### src/rtl/vga_timing_gen.sv
// VGA raster timing: pixel-enable divider, column/line counters and registered sync/blank outputs.
// Define VGA_FRAME_COUNT_EN to keep the frame_count register; otherwise frame_count is tied to 0.
module vga_timing_gen #(
    parameter int unsigned CLK_DIV     = 4,
    parameter int unsigned H_TOTAL     = 800,
    parameter int unsigned H_SYNC      = 96,
    parameter int unsigned H_VIS_START = 144,
    parameter int unsigned H_VIS_END   = 784,
    parameter int unsigned V_TOTAL     = 525,
    parameter int unsigned V_SYNC      = 2,
    parameter int unsigned V_VIS_START = 35,
    parameter int unsigned V_VIS_END   = 515
) (
    input  logic       clk,
    input  logic       rst,
    output logic       pix_en,
    output logic [9:0] hCount,
    output logic [9:0] vCount,
    output logic       hSync,
    output logic       vSync,
    output logic       bright,
    output logic       frame_tick,
    output logic [7:0] frame_count
);
    localparam logic [3:0] DivLast   = 4'(CLK_DIV - 1);
    localparam logic [9:0] HLast     = 10'(H_TOTAL - 1);
    localparam logic [9:0] VLast     = 10'(V_TOTAL - 1);
    localparam logic [9:0] HSyncEnd  = 10'(H_SYNC);
    localparam logic [9:0] VSyncEnd  = 10'(V_SYNC);
    localparam logic [9:0] HVisStart = 10'(H_VIS_START);
    localparam logic [9:0] HVisEnd   = 10'(H_VIS_END);
    localparam logic [9:0] VVisStart = 10'(V_VIS_START);
    localparam logic [9:0] VVisEnd   = 10'(V_VIS_END);

    logic [3:0] div_q, div_d;
    logic       pix_q, pix_d;
    logic [9:0] h_q, h_d;
    logic [9:0] v_q, v_d;
    logic       hsync_q, hsync_d;
    logic       vsync_q, vsync_d;
    logic       bright_q, bright_d;
    logic       tick_q, tick_d;
    logic       line_end;

    // Sync/blank are decoded from the next counter values so they land with the counters.
    always_comb begin
        div_d    = (div_q == DivLast) ? 4'd0 : div_q + 4'd1;
        pix_d    = (div_d == DivLast);
        line_end = pix_q && (h_q == HLast);
        h_d      = h_q;
        v_d      = v_q;
        if (pix_q) begin
            h_d = line_end ? 10'd0 : h_q + 10'd1;
        end
        if (line_end) begin
            v_d = (v_q == VLast) ? 10'd0 : v_q + 10'd1;
        end
        hsync_d  = (h_d >= HSyncEnd);
        vsync_d  = (v_d >= VSyncEnd);
        bright_d = (h_d >= HVisStart) && (h_d < HVisEnd) &&
                   (v_d >= VVisStart) && (v_d < VVisEnd);
        tick_d   = line_end && (v_d == VVisEnd);
    end

    always_ff @(posedge clk) begin
        if (rst) begin
            div_q    <= 4'd0;
            pix_q    <= 1'b0;
            h_q      <= 10'd0;
            v_q      <= 10'd0;
            hsync_q  <= 1'b0;
            vsync_q  <= 1'b0;
            bright_q <= 1'b0;
            tick_q   <= 1'b0;
        end else begin
            div_q    <= div_d;
            pix_q    <= pix_d;
            h_q      <= h_d;
            v_q      <= v_d;
            hsync_q  <= hsync_d;
            vsync_q  <= vsync_d;
            bright_q <= bright_d;
            tick_q   <= tick_d;
        end
    end

`ifdef VGA_FRAME_COUNT_EN
    logic [7:0] frame_count_q;

    always_ff @(posedge clk) begin
        if (rst) begin
            frame_count_q <= 8'd0;
        end else if (tick_d) begin
            frame_count_q <= frame_count_q + 8'd1;
        end
    end

    assign frame_count = frame_count_q;
`else
    assign frame_count = 8'd0;
`endif

    assign pix_en     = pix_q;
    assign hCount     = h_q;
    assign vCount     = v_q;
    assign hSync      = hsync_q;
    assign vSync      = vsync_q;
    assign bright     = bright_q;
    assign frame_tick = tick_q;
endmodule
### config.mk
export PLATFORM = ihp-sg13g2
export DESIGN_NAME = vga_timing_gen
export DESIGN_NICKNAME = d
export VERILOG_FILES = /design/src/rtl/vga_timing_gen.sv
export SDC_FILE = /design/constraint.sdc
export NUM_CORES = 1
export LEC_CHECK = 0
export ABC_AREA = 1
export BUFFER_PORTS_ARGS = -buffer_cell sg13g2_buf_2
export CAP_MARGIN = 10
export CORE_MARGIN = 20
export CORE_UTILIZATION = 30
export CTS_BUF_LIST = sg13g2_buf_8
export CTS_CLUSTER_SIZE = 5
export DETAILED_ROUTE_END_ITERATION = 10
export RECOVER_POWER = 50
export REMOVE_ABC_BUFFERS = 1
export SLEW_MARGIN = 20
export SYNTH_ARGS = -nofsm -noshare
export SYNTH_HDL_FRONTEND = slang
export SYNTH_SLANG_ARGS = --single-unit
export TNS_END_PERCENT = 5
### constraint.sdc
create_clock -name clk -period 1.5 [get_ports clk]
set_input_delay 0.3 -clock clk [delete_from_list [all_inputs] [get_ports clk]]
set_output_delay 0.3 -clock clk [all_outputs]
set_load 0.01 [all_outputs]
==> results.txt, run 1 <==
----------------------------------------------------
[Run status]
  Run status ... finished with violations
  Violated checks ... negative setup slack

[Pwr]
  Share of total power in the clock network ... 0.381
  Leakage ... 316.4 nW
  Sequential group share of total power ... 0.601
  Switching power ... 0.2534 mW
  PD cells ... 468.6 nW/um^2
  Share of total power in combinational logic ... 0.019
  Proportion of total power due to net switching ... 0.1439
  Internal power of the cells ... 1.507 mW
  Worst ir drop on vdd ... 0.004306 V

[STA]
  Setup slack after layout ... -0.07294 ns
  Highest clock rate ... 635.8 MHz
  Unrepaired setup endpoints after global routing ... true
  Final count of pins violating max slew ... 0
  Worst Tran Pin Value ... 0.1751 ns
  Count of endpoints failing setup in the final report ... 4
  Min Clock Period, post-route ... 1.573 ns
  Final-layout setup total negative slack ... -0.2007 ns
  Relative slew margins ... 0.9302
  Final clock skew ... 0.003014 ns
  Hold violation count in the final report ... 0
  Final worst-path cycle share ... 1.049
  Pins over their fanout limit ... 0
  Worst hold slack ... 0.2734 ns

[Floorplanning]
  Ports ... 35
  Site Rows ... 24
  Initial Utilization ... 0.3184
  Vertical die dimension ... 135.7 um
  Die outline area ... 18400 sq um
  Tap cell count ... 0
  Core Region ... 8622 sq um
  Width of the chip ... 135.7 um

[GRT]
  Number of antenna violations at the first check in global routing ... 0
  Maximum number of pins on one net before global-route repair ... 9
  Wire length of the first global-routing pass ... 8424 um
  Via count of the first global-routing pass ... 1430
  Gr usage total ... 0.04320
  Aggregate global routing overflow ... 0

[Worst setup path]
  Crit path largest cell delay ... 0.18 ns
  Arrival time reported for the critical path endpoint ... 1.62 ns
  Crit path capture type ... flop
  Startpoint-to-endpoint class of the critical path ... reg -> reg
  Depth of the critical timing path with buffers and inverters included ... 12
  Sort of element at the start of the critical path ... flop
  Critical Path RT ... 1.54 ns
  Critical path, cell by cell ... nand3_1 > nor3_2 > nand4_1 > buf_2 > xnor2_1 > nor2_1 > nand2_1 > nor2_2 > nand3_1 > buf_2 > nor2_2 > a21oi_1
  CP max-delay cell ... sg13g2_dfrbpq_1
  Depth of the worst register-to-register path ... 12
  Max FO, Critical Path ... 3
  WP buf/inv ... 2
  Largest delay share family, worst path ... simple AND/OR/NAND/NOR gates

[Layout]
  Final net count ... 300
  Utilization after layout ... 0.4358
  Area grow syn2layout ... 36.88%
  Ratio of cells with drive above 1 in the final layout ... 0.1472
  Antenna Diode Count ... 0

[Worst hold path]
  Min-Delay Path Depth ... 1
  Hold Path Class ... reg -> reg

[Detailed routing]
  DR vias/cell ... 4.585
  Wire length per cell ... 17.46 um
  Post-DRT Antenna Nets ... 0
  DRC viols ... 0
  Total number of vias ... 1371
  Number of iterations in the first detailed-routing pass ... 4
  Iteration-0 DRC Markers ... 64
  Total wire length ... 5221 um

[Synth]
  Post-Synthesis Cells ... 190
  Netlist Area Pre-Place ... 2745 sq um
  Yosys warns ... 1
  Count of state elements after synthesis ... 29
  Syn_area_per_cell ... 14.45 sq um
  Unique masters post-synth ... 22
  Area share of the largest cell type after synthesis ... 0.5175
  Top cells by area in the synthesized netlist ... sg13g2_dfrbpq_1 52%, sg13g2_nand2_1 9.3%, sg13g2_nor2_1 7.1%
  Area leader, netlist ... sg13g2_dfrbpq_1
  Seq/Total Area, Yosys ... 0.5175

[Clock tree]
  Clock tree from TritonCTS ... built
  Clock network latency to the later pin of the worst-skew pair ... 0.17 ns
  CTS H-tree depth ... 3
  TritonCTS Buffers ... 9
  Clock transition at path regs ... 0.02 ns
  Clk sinks ... 29
  Hold bufs inserted after CTS ... 0
  CTS max path bufs ... 2
  Clock root buffer ... sg13g2_buf_8

[Place]
  Number of buffers added on ports ... 26
  Worst slack at placement ... -0.1067 ns
  Post-detailed-placement half-perimeter wirelength ... 4227 um
  RePlAce Congestion ... 0.4845

[Flow run]
  Total of max-cap violations ... 0

----------------------------------------------------
==> synth_stat cells <==
library cell      n
sg13g2_xnor2_1    5
sg13g2_nor2_1    27
sg13g2_buf_1     10
sg13g2_and3_1     1
sg13g2_inv_2      1
sg13g2_nand4_1    4
sg13g2_nor3_2     2
sg13g2_a21oi_1    6
sg13g2_nand2_2    2
sg13g2_nand2_1   35
sg13g2_nand3_1   15
sg13g2_nor2b_2    3
sg13g2_dfrbpq_1  29
sg13g2_inv_1     20
sg13g2_tiehi      1
sg13g2_and2_1     5
sg13g2_nand2b_1   4
sg13g2_o21ai_1    4
sg13g2_a221oi_1   1
sg13g2_nor3_1    12
sg13g2_tielo      1
sg13g2_nor2b_1    2
==> path summary, 6_finish.rpt <==
path	startpoint	endpoint	slack, ns
setup / recovery	hCount[0]	vSync	-0.07
hold reg to reg	div_q[2]	pix_en	0.27
setup reg to reg	hCount[0]	vSync	-0.07
hold / removal	div_q[2]	pix_en	0.27
==> power by group through the flow <==
stage | sequential, mW | clock [mW] | combinational, mW
floorplan | 1.07 | 0 | 0.0169
CTS | 1.06 | 0.691 | 0.0312
global placement | 1.07 | 0 | 0.0306
finish | 1.06 | 0.670 | 0.0326
detailed placement | 1.07 | 0 | 0.0310
global route | 1.06 | 0.724 | 0.0393
==> cell type report <==
| type | count | area, sq um |
|---|---|---|
| clock buffers | 9 | 212.3 |
| clock inverters | 3 | 16.33 |
| fillers | 561 | 4864 |
| inverters | 21 | 116.1 |
| multi-input cells | 128 | 1172 |
| flip-flops and latches | 29 | 1422 |
| tie cells | 37 | 268.5 |
| repair buffers | 72 | 549.8 |
==> stage by stage <==
stage | area [sq um] | total power, mW | instances
floorplan | 2927 | 1.084 | 215
global placement | 3440 | 1.097 | 279
detailed placement | 3440 | 1.097 | 279
CTS | 3709 | 1.780 | 294
global route | 3758 | 1.821 | 299
finish | 3758 | 1.761 | 299
==> repair_timing <==
action | CTS | global route
setup endpoints to repair | 4 | 5
gates cloned | 0 | 0
pin swaps | 3 | 11
gates resized for setup | 5 | 10
setup buffers | 3 | 5
==> sequential cells by signal, indices dropped and copies added (netlist names) <==
register,count
hCount,10
vCount,10
div_q,4
bright,1
frame_tick,1
hSync,1
pix_en,1
vSync,1
==> placed cells by master, fill, tap and decap left out <==
cell	n
sg13g2_dfrbpq_1	28
sg13g2_nor2_1	23
sg13g2_buf_1	57
sg13g2_and3_1	1
sg13g2_inv_2	1
sg13g2_tiehi	29
sg13g2_buf_2	15
sg13g2_nor2_2	4
sg13g2_o21ai_1	4
sg13g2_nand2_1	32
sg13g2_inv_1	23
sg13g2_nand3_1	15
sg13g2_xnor2_1	5
sg13g2_nor2b_1	1
sg13g2_dfrbpq_2	1
sg13g2_a21oi_1	6
sg13g2_nor3_1	9
sg13g2_a221oi_1	1
sg13g2_nor3_2	5
sg13g2_nor2b_2	4
sg13g2_nand2_2	5
sg13g2_nand4_1	4
sg13g2_and2_1	5
sg13g2_buf_8	9
sg13g2_nand2b_1	4
sg13g2_tielo	8
==> routing by layer <==
metal / GRT usage / wire, um / up-vias
Metal3: 0.06660 / 2283 / 14
Metal1: - / - / 805
Metal2: 0.1117 / 2868 / 552
Metal4: 0 / 68 / 0
Metal5: 0 / 0 / -
==> cell families after synthesis <==
| group | after synthesis | synth area share |
|---|---|---|
| flip-flops | 29 | 0.5175 |
| other | 2 | 0.005288 |
| AND/OR/NAND/NOR | 112 | 0.3437 |
| XOR/XNOR | 5 | 0.02644 |
| AO/OA/AOI/OAI | 11 | 0.03833 |
| buffers and inverters | 31 | 0.06874 |
==> worst register-to-register path, stage delays in order (launching register included) <==
cell and delay (ns):
sg13g2_dfrbpq_1 0.18, sg13g2_nand3_1 0.13, sg13g2_nor3_2 0.14, sg13g2_nand4_1 0.18, sg13g2_buf_2 0.13, sg13g2_xnor2_1 0.12
sg13g2_nor2_1 0.09, sg13g2_nand2_1 0.08, sg13g2_nor2_2 0.06, sg13g2_nand3_1 0.12, sg13g2_buf_2 0.12, sg13g2_nor2_2 0.05
sg13g2_a21oi_1 0.05
(Power assumes the default switching activity.)
==> run 2, diff against run 1 <==
PLACE_DENSITY = 0.61   (was not set)
==> run 2 against run 1 <==
Net effect:
- the run still ends with negative setup slack unresolved
- largest power group unchanged
- non-clock buffer count up 6
- critical path depth unchanged
- die area unchanged
==> results.txt, run 2 (synthesized netlist as in run 1, its figures left out) <==
----------------------------------------------------
[Run status]
  Run status ... finished with violations
  Violated checks ... negative setup slack

[GRT]
  Maximum number of pins on one net before global-route repair ... 9 (unchanged)
  Gr usage total ... 0.04416 (+0.0009575)
  Aggregate global routing overflow ... 0 (unchanged)
  Wire length of the first global-routing pass ... 8395 um (-0.34%)
  Via count of the first global-routing pass ... 1515 (+5.9%)
  Number of antenna violations at the first check in global routing ... 0 (unchanged)

[Detailed routing]
  DRC viols ... 0 (unchanged)
  Total wire length ... 5319 um (+1.9%)
  Post-DRT Antenna Nets ... 0 (unchanged)
  Wire length per cell ... 17.44 um (-0.13%)
  DR vias/cell ... 4.682 (+2.1%)
  Number of iterations in the first detailed-routing pass ... 4 (unchanged)
  Iteration-0 DRC Markers ... 75 (+17%)
  Total number of vias ... 1428 (+4.2%)

[STA]
  Setup slack after layout ... -0.03058 ns (+0.04236 ns)
  Count of endpoints failing setup in the final report ... 2 (-2)
  Final clock skew ... 0.001783 ns (-0.001231 ns)
  Final-layout setup total negative slack ... -0.04096 ns (+0.1597 ns)
  Worst Tran Pin Value ... 0.1884 ns (+0.01329 ns)
  Min Clock Period, post-route ... 1.531 ns (-0.04236 ns)
  Pins over their fanout limit ... 0 (unchanged)
  Unrepaired setup endpoints after global routing ... true
  Relative slew margins ... 0.9249 (-0.005301)
  Highest clock rate ... 653.3 MHz (+2.8%)
  Final count of pins violating max slew ... 0 (unchanged)
  Hold violation count in the final report ... 0 (unchanged)
  Final worst-path cycle share ... 1.020 (-0.02824)

[Flow run]
  Total of max-cap violations ... 0 (unchanged)

[Pwr]
  PD cells ... 464.9 nW/um^2 (-0.79%)
  Internal power of the cells ... 1.507 mW (about the same)
  Share of total power in combinational logic ... 0.018 (about the same)
  Leakage ... 312.8 nW (-1.1%)
  Worst ir drop on vdd ... 0.003656 V (-15%)
  Sequential group share of total power ... 0.600 (about the same)
  Proportion of total power due to net switching ... 0.1455 (+0.001547)
  Switching power ... 0.2566 mW (+1.2%)
  Share of total power in the clock network ... 0.382 (about the same)

[Floorplanning]
  Site Rows ... 24 (unchanged)
  Vertical die dimension ... 135.7 um (unchanged)
  Ports ... 35 (unchanged)
  Initial Utilization ... 0.3184 (unchanged)
  Core Region ... 8622 sq um (unchanged)
  Tap cell count ... 0 (unchanged)
  Width of the chip ... 135.7 um (unchanged)
  Die outline area ... 18400 sq um (unchanged)

[Worst hold path]
  Hold Path Class ... reg -> reg

[Worst setup path]
  Crit path capture type ... flop
  Critical Path RT ... 1.55 ns (about the same)
  Sort of element at the start of the critical path ... flop
  Startpoint-to-endpoint class of the critical path ... reg -> reg
  Arrival time reported for the critical path endpoint ... 1.58 ns (-0.04 ns)
  Max FO, Critical Path ... 5 (+2)

[Place]
  Worst slack at placement ... -0.2004 ns (-0.09369 ns)
  Number of buffers added on ports ... 26 (unchanged)
  Cell Count Post-Placement ... 287 (+2.9%)
  Post-detailed-placement half-perimeter wirelength ... 4238 um (+0.25%)
  RePlAce Congestion ... 0.4829 (-0.33%)
  Area post-placement ... 3500 sq um (+1.7%)

[Clock tree]
  CTS max path bufs ... 2 (unchanged)
  Hold bufs inserted after CTS ... 0 (unchanged)
  CTS H-tree depth ... 3 (unchanged)
  Clock tree from TritonCTS ... built
  Clock root buffer ... sg13g2_buf_8
  Clk sinks ... 29 (unchanged)
  Clock transition at path regs ... 0.02 ns (about the same)
  TritonCTS Buffers ... 9 (unchanged)
  Clock network latency to the later pin of the worst-skew pair ... 0.17 ns (about the same)

[Layout]
  Utilization after layout ... 0.4400 (+0.004209)
  Antenna Diode Count ... 0 (unchanged)
  Final standard cell area without fillers ... 3794 sq um (+0.97%)
  Final net count ... 306 (+2.0%)
  Top library cells by usage in the layout, fill and taps aside ... 61 x sg13g2_buf_1, 34 x sg13g2_nand2_1, 29 x sg13g2_dfrbpq_1, 29 x sg13g2_tiehi, 24 x sg13g2_nor2_1
  Ratio of cells with drive above 1 in the final layout ... 0.1279 (-0.01929)
  Fin cells ... 305 (+2.0%)
  Area grow syn2layout ... 38.20%
  Commonest non-fill, non-tap cell in the layout ... sg13g2_buf_1

----------------------------------------------------
==> run 2: worst max-delay path: stages, from the launching register on <==
cell	delay, ns
sg13g2_dfrbpq_1	0.18
sg13g2_nand3_1	0.13
sg13g2_nor3_2	0.14
sg13g2_nand4_1	0.11
sg13g2_buf_2	0.11
sg13g2_nor3_2	0.14
sg13g2_xnor2_1	0.14
sg13g2_nor2b_2	0.14
sg13g2_nand3_1	0.09
sg13g2_buf_4	0.10
sg13g2_nor2b_2	0.04
sg13g2_nor2b_1	0.04
sg13g2_nor2_2	0.05
==> run 2: layer usage <==
metal   global-route usage  vias up  wire (um)  part of all wire
Metal5                   0        -          0                 0
Metal4                   0        0        133             0.025
Metal3             0.07074       25       2405              0.45
Metal2              0.1106      585       2781              0.52
Metal1                   -      818          -                 -
==> run 2: timing repair <==
item / CTS / global route
setup buffers: 2 / 4
pin swaps: 5 / 1
endpoints found under the setup margin: 4 / 6
gates resized for setup: 3 / 4
==> run 2: final timing paths <==
path / startpoint / to / slack (ns) / depth (start not counted)
setup / recovery: pix_en / bright / -0.03 / 12
hold / removal: div_q[2] / pix_en / 0.27 / 1
setup reg to reg: pix_en / bright / -0.03 / 12
hold reg to reg: div_q[2] / pix_en / 0.27 / 1
==> run 2: area by class of cell <==
class / count / area [sq um]
flip-flops and latches: 29 / 1421
multi-input cells: 128 / 1143
repair buffers: 78 / 616.9
clock inverters: 3 / 16.33
tie cells: 37 / 268.5
clock buffers: 9 / 212.3
inverters: 21 / 116.1
fillers: 565 / 4828
==> run 2: through the flow <==
stage / total power, mW / hold WS [ns]
2_1_floorplan: 1.084 / 0.2467
3_3_place_gp: 1.097 / 0.2591
3_5_place_dp: 1.097 / 0.2628
4_1_cts: 1.780 / 0.2691
5_1_grt: 1.818 / 0.2739
6_report: 1.764 / 0.2678
==> run 2: power groups by stage <==
stage,Sequential [mW],Clock (mW),Combinational (mW)
after floorplan,1.07,0,0.0169
after global placement,1.07,0,0.0306
after detailed placement,1.07,0,0.0309
after CTS,1.06,0.692,0.0311
after global routing,1.06,0.721,0.0387
final,1.06,0.673,0.0320
==> run 3, diff against run 2 <==
ABC_AREA = not set   (was 1)
PLACE_DENSITY = 0.58   (was 0.61)
clock period = 1.6 ns   (was 1.5 ns; I/O delays follow)
==> run 3 against run 2 <==
Net effect:
- the run now ends clean
- global-route usage decreased by 0.16 points
- highest routed layer unchanged
- total power decreased by 5.8%
- area after synthesis increased by 10%
==> results.txt, run 3 <==
----------------------------------------------------
[Run status]
  Run status ... finished, final reports clean

[Worst setup path]
  Max FO, Critical Path ... 6 (+1)
  Critical Path RT ... 1.63 ns (+0.08 ns)
  Startpoint-to-endpoint class of the critical path ... reg -> reg
  Sort of element at the start of the critical path ... flop
  Arrival time reported for the critical path endpoint ... 1.48 ns (-0.10 ns)
  Crit path capture type ... flop

[Worst hold path]
  Hold Path Class ... reg -> reg

[STA]
  Final worst-path cycle share ... 0.9097 (-0.1107)
  Count of endpoints failing setup in the final report ... 0 (-2)
  Unrepaired setup endpoints after global routing ... false
  Worst Tran Pin Value ... 0.2562 ns (+0.06774 ns)
  Min Clock Period, post-route ... 1.455 ns (-0.07512 ns)
  Highest clock rate ... 687.1 MHz (+5.2%)
  Final-layout setup total negative slack ... 0 ns (+0.04096 ns)
  Final count of pins violating max slew ... 0 (unchanged)
  Worst hold slack ... 0.3251 ns (+0.05729 ns)
  Pins over their fanout limit ... 0 (unchanged)
  Setup slack after layout ... 0.1445 ns (+0.1751 ns)
  Relative slew margins ... 0.8978 (-0.02702)
  Hold violation count in the final report ... 0 (unchanged)
  Final clock skew ... 0.002314 ns (+0.0005310 ns)

[Synth]
  Commonest cells in the synthesized netlist ... 29 x sg13g2_dfrbpq_1, 26 x sg13g2_nor2_1, 13 x sg13g2_nand3_1, 12 x sg13g2_a21oi_1
  Top cells by area in the synthesized netlist ... sg13g2_dfrbpq_1 47%, sg13g2_nor2_1 6.2%, sg13g2_xnor2_1 4.8%
  Syn_area_per_cell ... 16.02 sq um (+11%)
  Area leader, netlist ... sg13g2_dfrbpq_1
  Seq/Total Area, Yosys ... 0.4691 (-0.04837)
  Post-Synthesis Cells ... 189 (-0.53%)
  Area share of the largest cell type after synthesis ... 0.4691 (-0.04837)
  Yosys warns ... 1 (unchanged)
  Unique masters post-synth ... 32 (+45%)
  Leading cell type by number of instances after synthesis ... sg13g2_dfrbpq_1
  Netlist Area Pre-Place ... 3028 sq um (+10%)
  Prevailing post-synth register cell ... sg13g2_dfrbpq_1
  Count of state elements after synthesis ... 29 (unchanged)

[Floorplanning]
  Site Rows ... 25 (+4.2%)
  Vertical die dimension ... 140.5 um (+3.5%)
  Tap cell count ... 0 (unchanged)
  Width of the chip ... 140.5 um (+3.5%)
  Die outline area ... 19730 sq um (+7.2%)
  Core Region ... 9435 sq um (+9.4%)
  Initial Utilization ... 0.3210 (+0.002569)
  Ports ... 35 (unchanged)

[Place]
  Post-detailed-placement half-perimeter wirelength ... 4531 um (+6.9%)
  Area post-placement ... 3484 sq um (-0.47%)
  Cell Count Post-Placement ... 251 (-13%)
  Number of buffers added on ports ... 26 (unchanged)
  Worst slack at placement ... 0.1567 ns (+0.3571 ns)
  RePlAce Congestion ... 0.4732 (-2.0%)

[Clock tree]
  Hold bufs inserted after CTS ... 0 (unchanged)
  TritonCTS Buffers ... 9 (unchanged)
  Clock network latency to the later pin of the worst-skew pair ... 0.17 ns (about the same)
  Clock root buffer ... sg13g2_buf_8
  # resized after CTS ... 0 (-3)
  Clk sinks ... 29 (unchanged)
  Post-CTS Repair Setup Buffers ... 0 (-2)
  CTS H-tree depth ... 3 (unchanged)
  CTS max path bufs ... 2 (unchanged)
  Clock transition at path regs ... 0.03 ns (about the same)
  Clock tree from TritonCTS ... built

[GRT]
  Number of antenna violations at the first check in global routing ... 0 (unchanged)
  Wire length of the first global-routing pass ... 9072 um (+8.1%)
  Gr usage total ... 0.04255 (-0.001607)
  Via count of the first global-routing pass ... 1453 (-4.1%)
  Maximum number of pins on one net before global-route repair ... 9 (unchanged)
  Aggregate global routing overflow ... 0 (unchanged)

[Pwr]
  Leakage ... 367.5 nW (+17%)
  Worst ir drop on vdd ... 0.004461 V (+22%)
  Proportion of total power due to net switching ... 0.1484 (+0.002890)
  Internal power of the cells ... 1.415 mW (-6.1%)
  Sequential group share of total power ... 0.600 (about the same)
  Total power after layout ... 1.662 mW (-5.8%)
  Share of total power in the clock network ... 0.382 (about the same)
  Switching power ... 0.2466 mW (-3.9%)
  Share of total power in combinational logic ... 0.018 (about the same)
  PD cells ... 451.9 nW/um^2 (-2.8%)

[Detailed routing]
  WL Metal3 ... 2404 um (about the same)
  Post-DRT Antenna Nets ... 0 (unchanged)
  Wire length on Metal2 ... 3202 um (+15%)
  Wire length per cell ... 21.63 um (+24%)
  DR vias/cell ... 5.392 (+15%)
  Iteration-0 DRC Markers ... 72 (-4.0%)
  Highest routed layer ... Metal4
  DRC viols ... 0 (unchanged)
  Metal4 layer wire length in the routed design ... 83 um (-38%)
  Total number of vias ... 1418 (-0.70%)
  Number of iterations in the first detailed-routing pass ... 4 (unchanged)
  Total wire length ... 5690 um (+7.0%)

[Flow run]
  Total of max-cap violations ... 0 (unchanged)

[Layout]
  Final net count ... 264 (-14%)
  Fin cells ... 263 (-14%)
  Storage cell area ... 1421 sq um (unchanged)
  Ratio of cells with drive above 1 in the final layout ... 0.07985 (-0.04802)
  Area grow syn2layout ... 21.45%
  Utilization after layout ... 0.3898 (-0.05022)
  Filler instances ... 624 (+10%)
  Multi-input logic area ... 1410 sq um (+23%)
  Top library cells by usage in the layout, fill and taps aside ... 35 x sg13g2_buf_1, 29 x sg13g2_dfrbpq_1, 29 x sg13g2_tiehi
  Commonest non-fill, non-tap cell in the layout ... sg13g2_buf_1
  Antenna Diode Count ... 0 (unchanged)
  Final standard cell area without fillers ... 3678 sq um (-3.1%)

----------------------------------------------------
==> run 3: path summary, 6_finish.rpt <==
check                               from     end  slack [ns]  cells past startpoint
worst min register to register  div_q[1]  pix_en        0.33                      1
worst min-delay path            div_q[1]  pix_en        0.33                      1
worst max register to register    pix_en  bright        0.14                      7
worst max-delay path              pix_en  bright        0.14                      7
==> run 3: kinds of logic after synthesis <==
logic type,synth area share
simple gates,0.2888
flops,0.4691
compound gates,0.09047
buf+inv,0.06052
xor+xnor,0.08628
other cells,0.004793
==> run 3: layout make-up <==
cell class,instances,share of cell area
inverter,6,0.008880
sequential,29,0.3863
multi-input combinational,137,0.3833
tie,37,0.07301
clock buffer,9,0.05772
clock inverter,3,0.004440
timing repair buffer,42,0.08633
==> run 3: power groups by stage <==
stage          clock network, mW  logic (mW)  registers, mW
2_1_floorplan                  0      0.0173           1.00
3_3_place_gp                   0      0.0300           1.00
3_5_place_dp                   0      0.0304           1.01
4_1_cts                    0.652      0.0304          0.997
5_1_grt                    0.692      0.0365          0.998
6_report                   0.634      0.0306          0.997
==> run 3: critical path: stages (launching register included) <==
cell and delay (ns):
sg13g2_dfrbpq_1 0.22, sg13g2_and4_2 0.23, sg13g2_and3_1 0.22, sg13g2_buf_1 0.14
sg13g2_nand3_1 0.17, sg13g2_a221oi_1 0.19, sg13g2_a21oi_1 0.06, sg13g2_a221oi_1 0.09
==> run 3: per-layer routing <==
layer	up-vias	global-route usage
Metal5	-	0
Metal4	0	0
Metal3	17	0.06638
Metal2	605	0.1091
Metal1	796	-
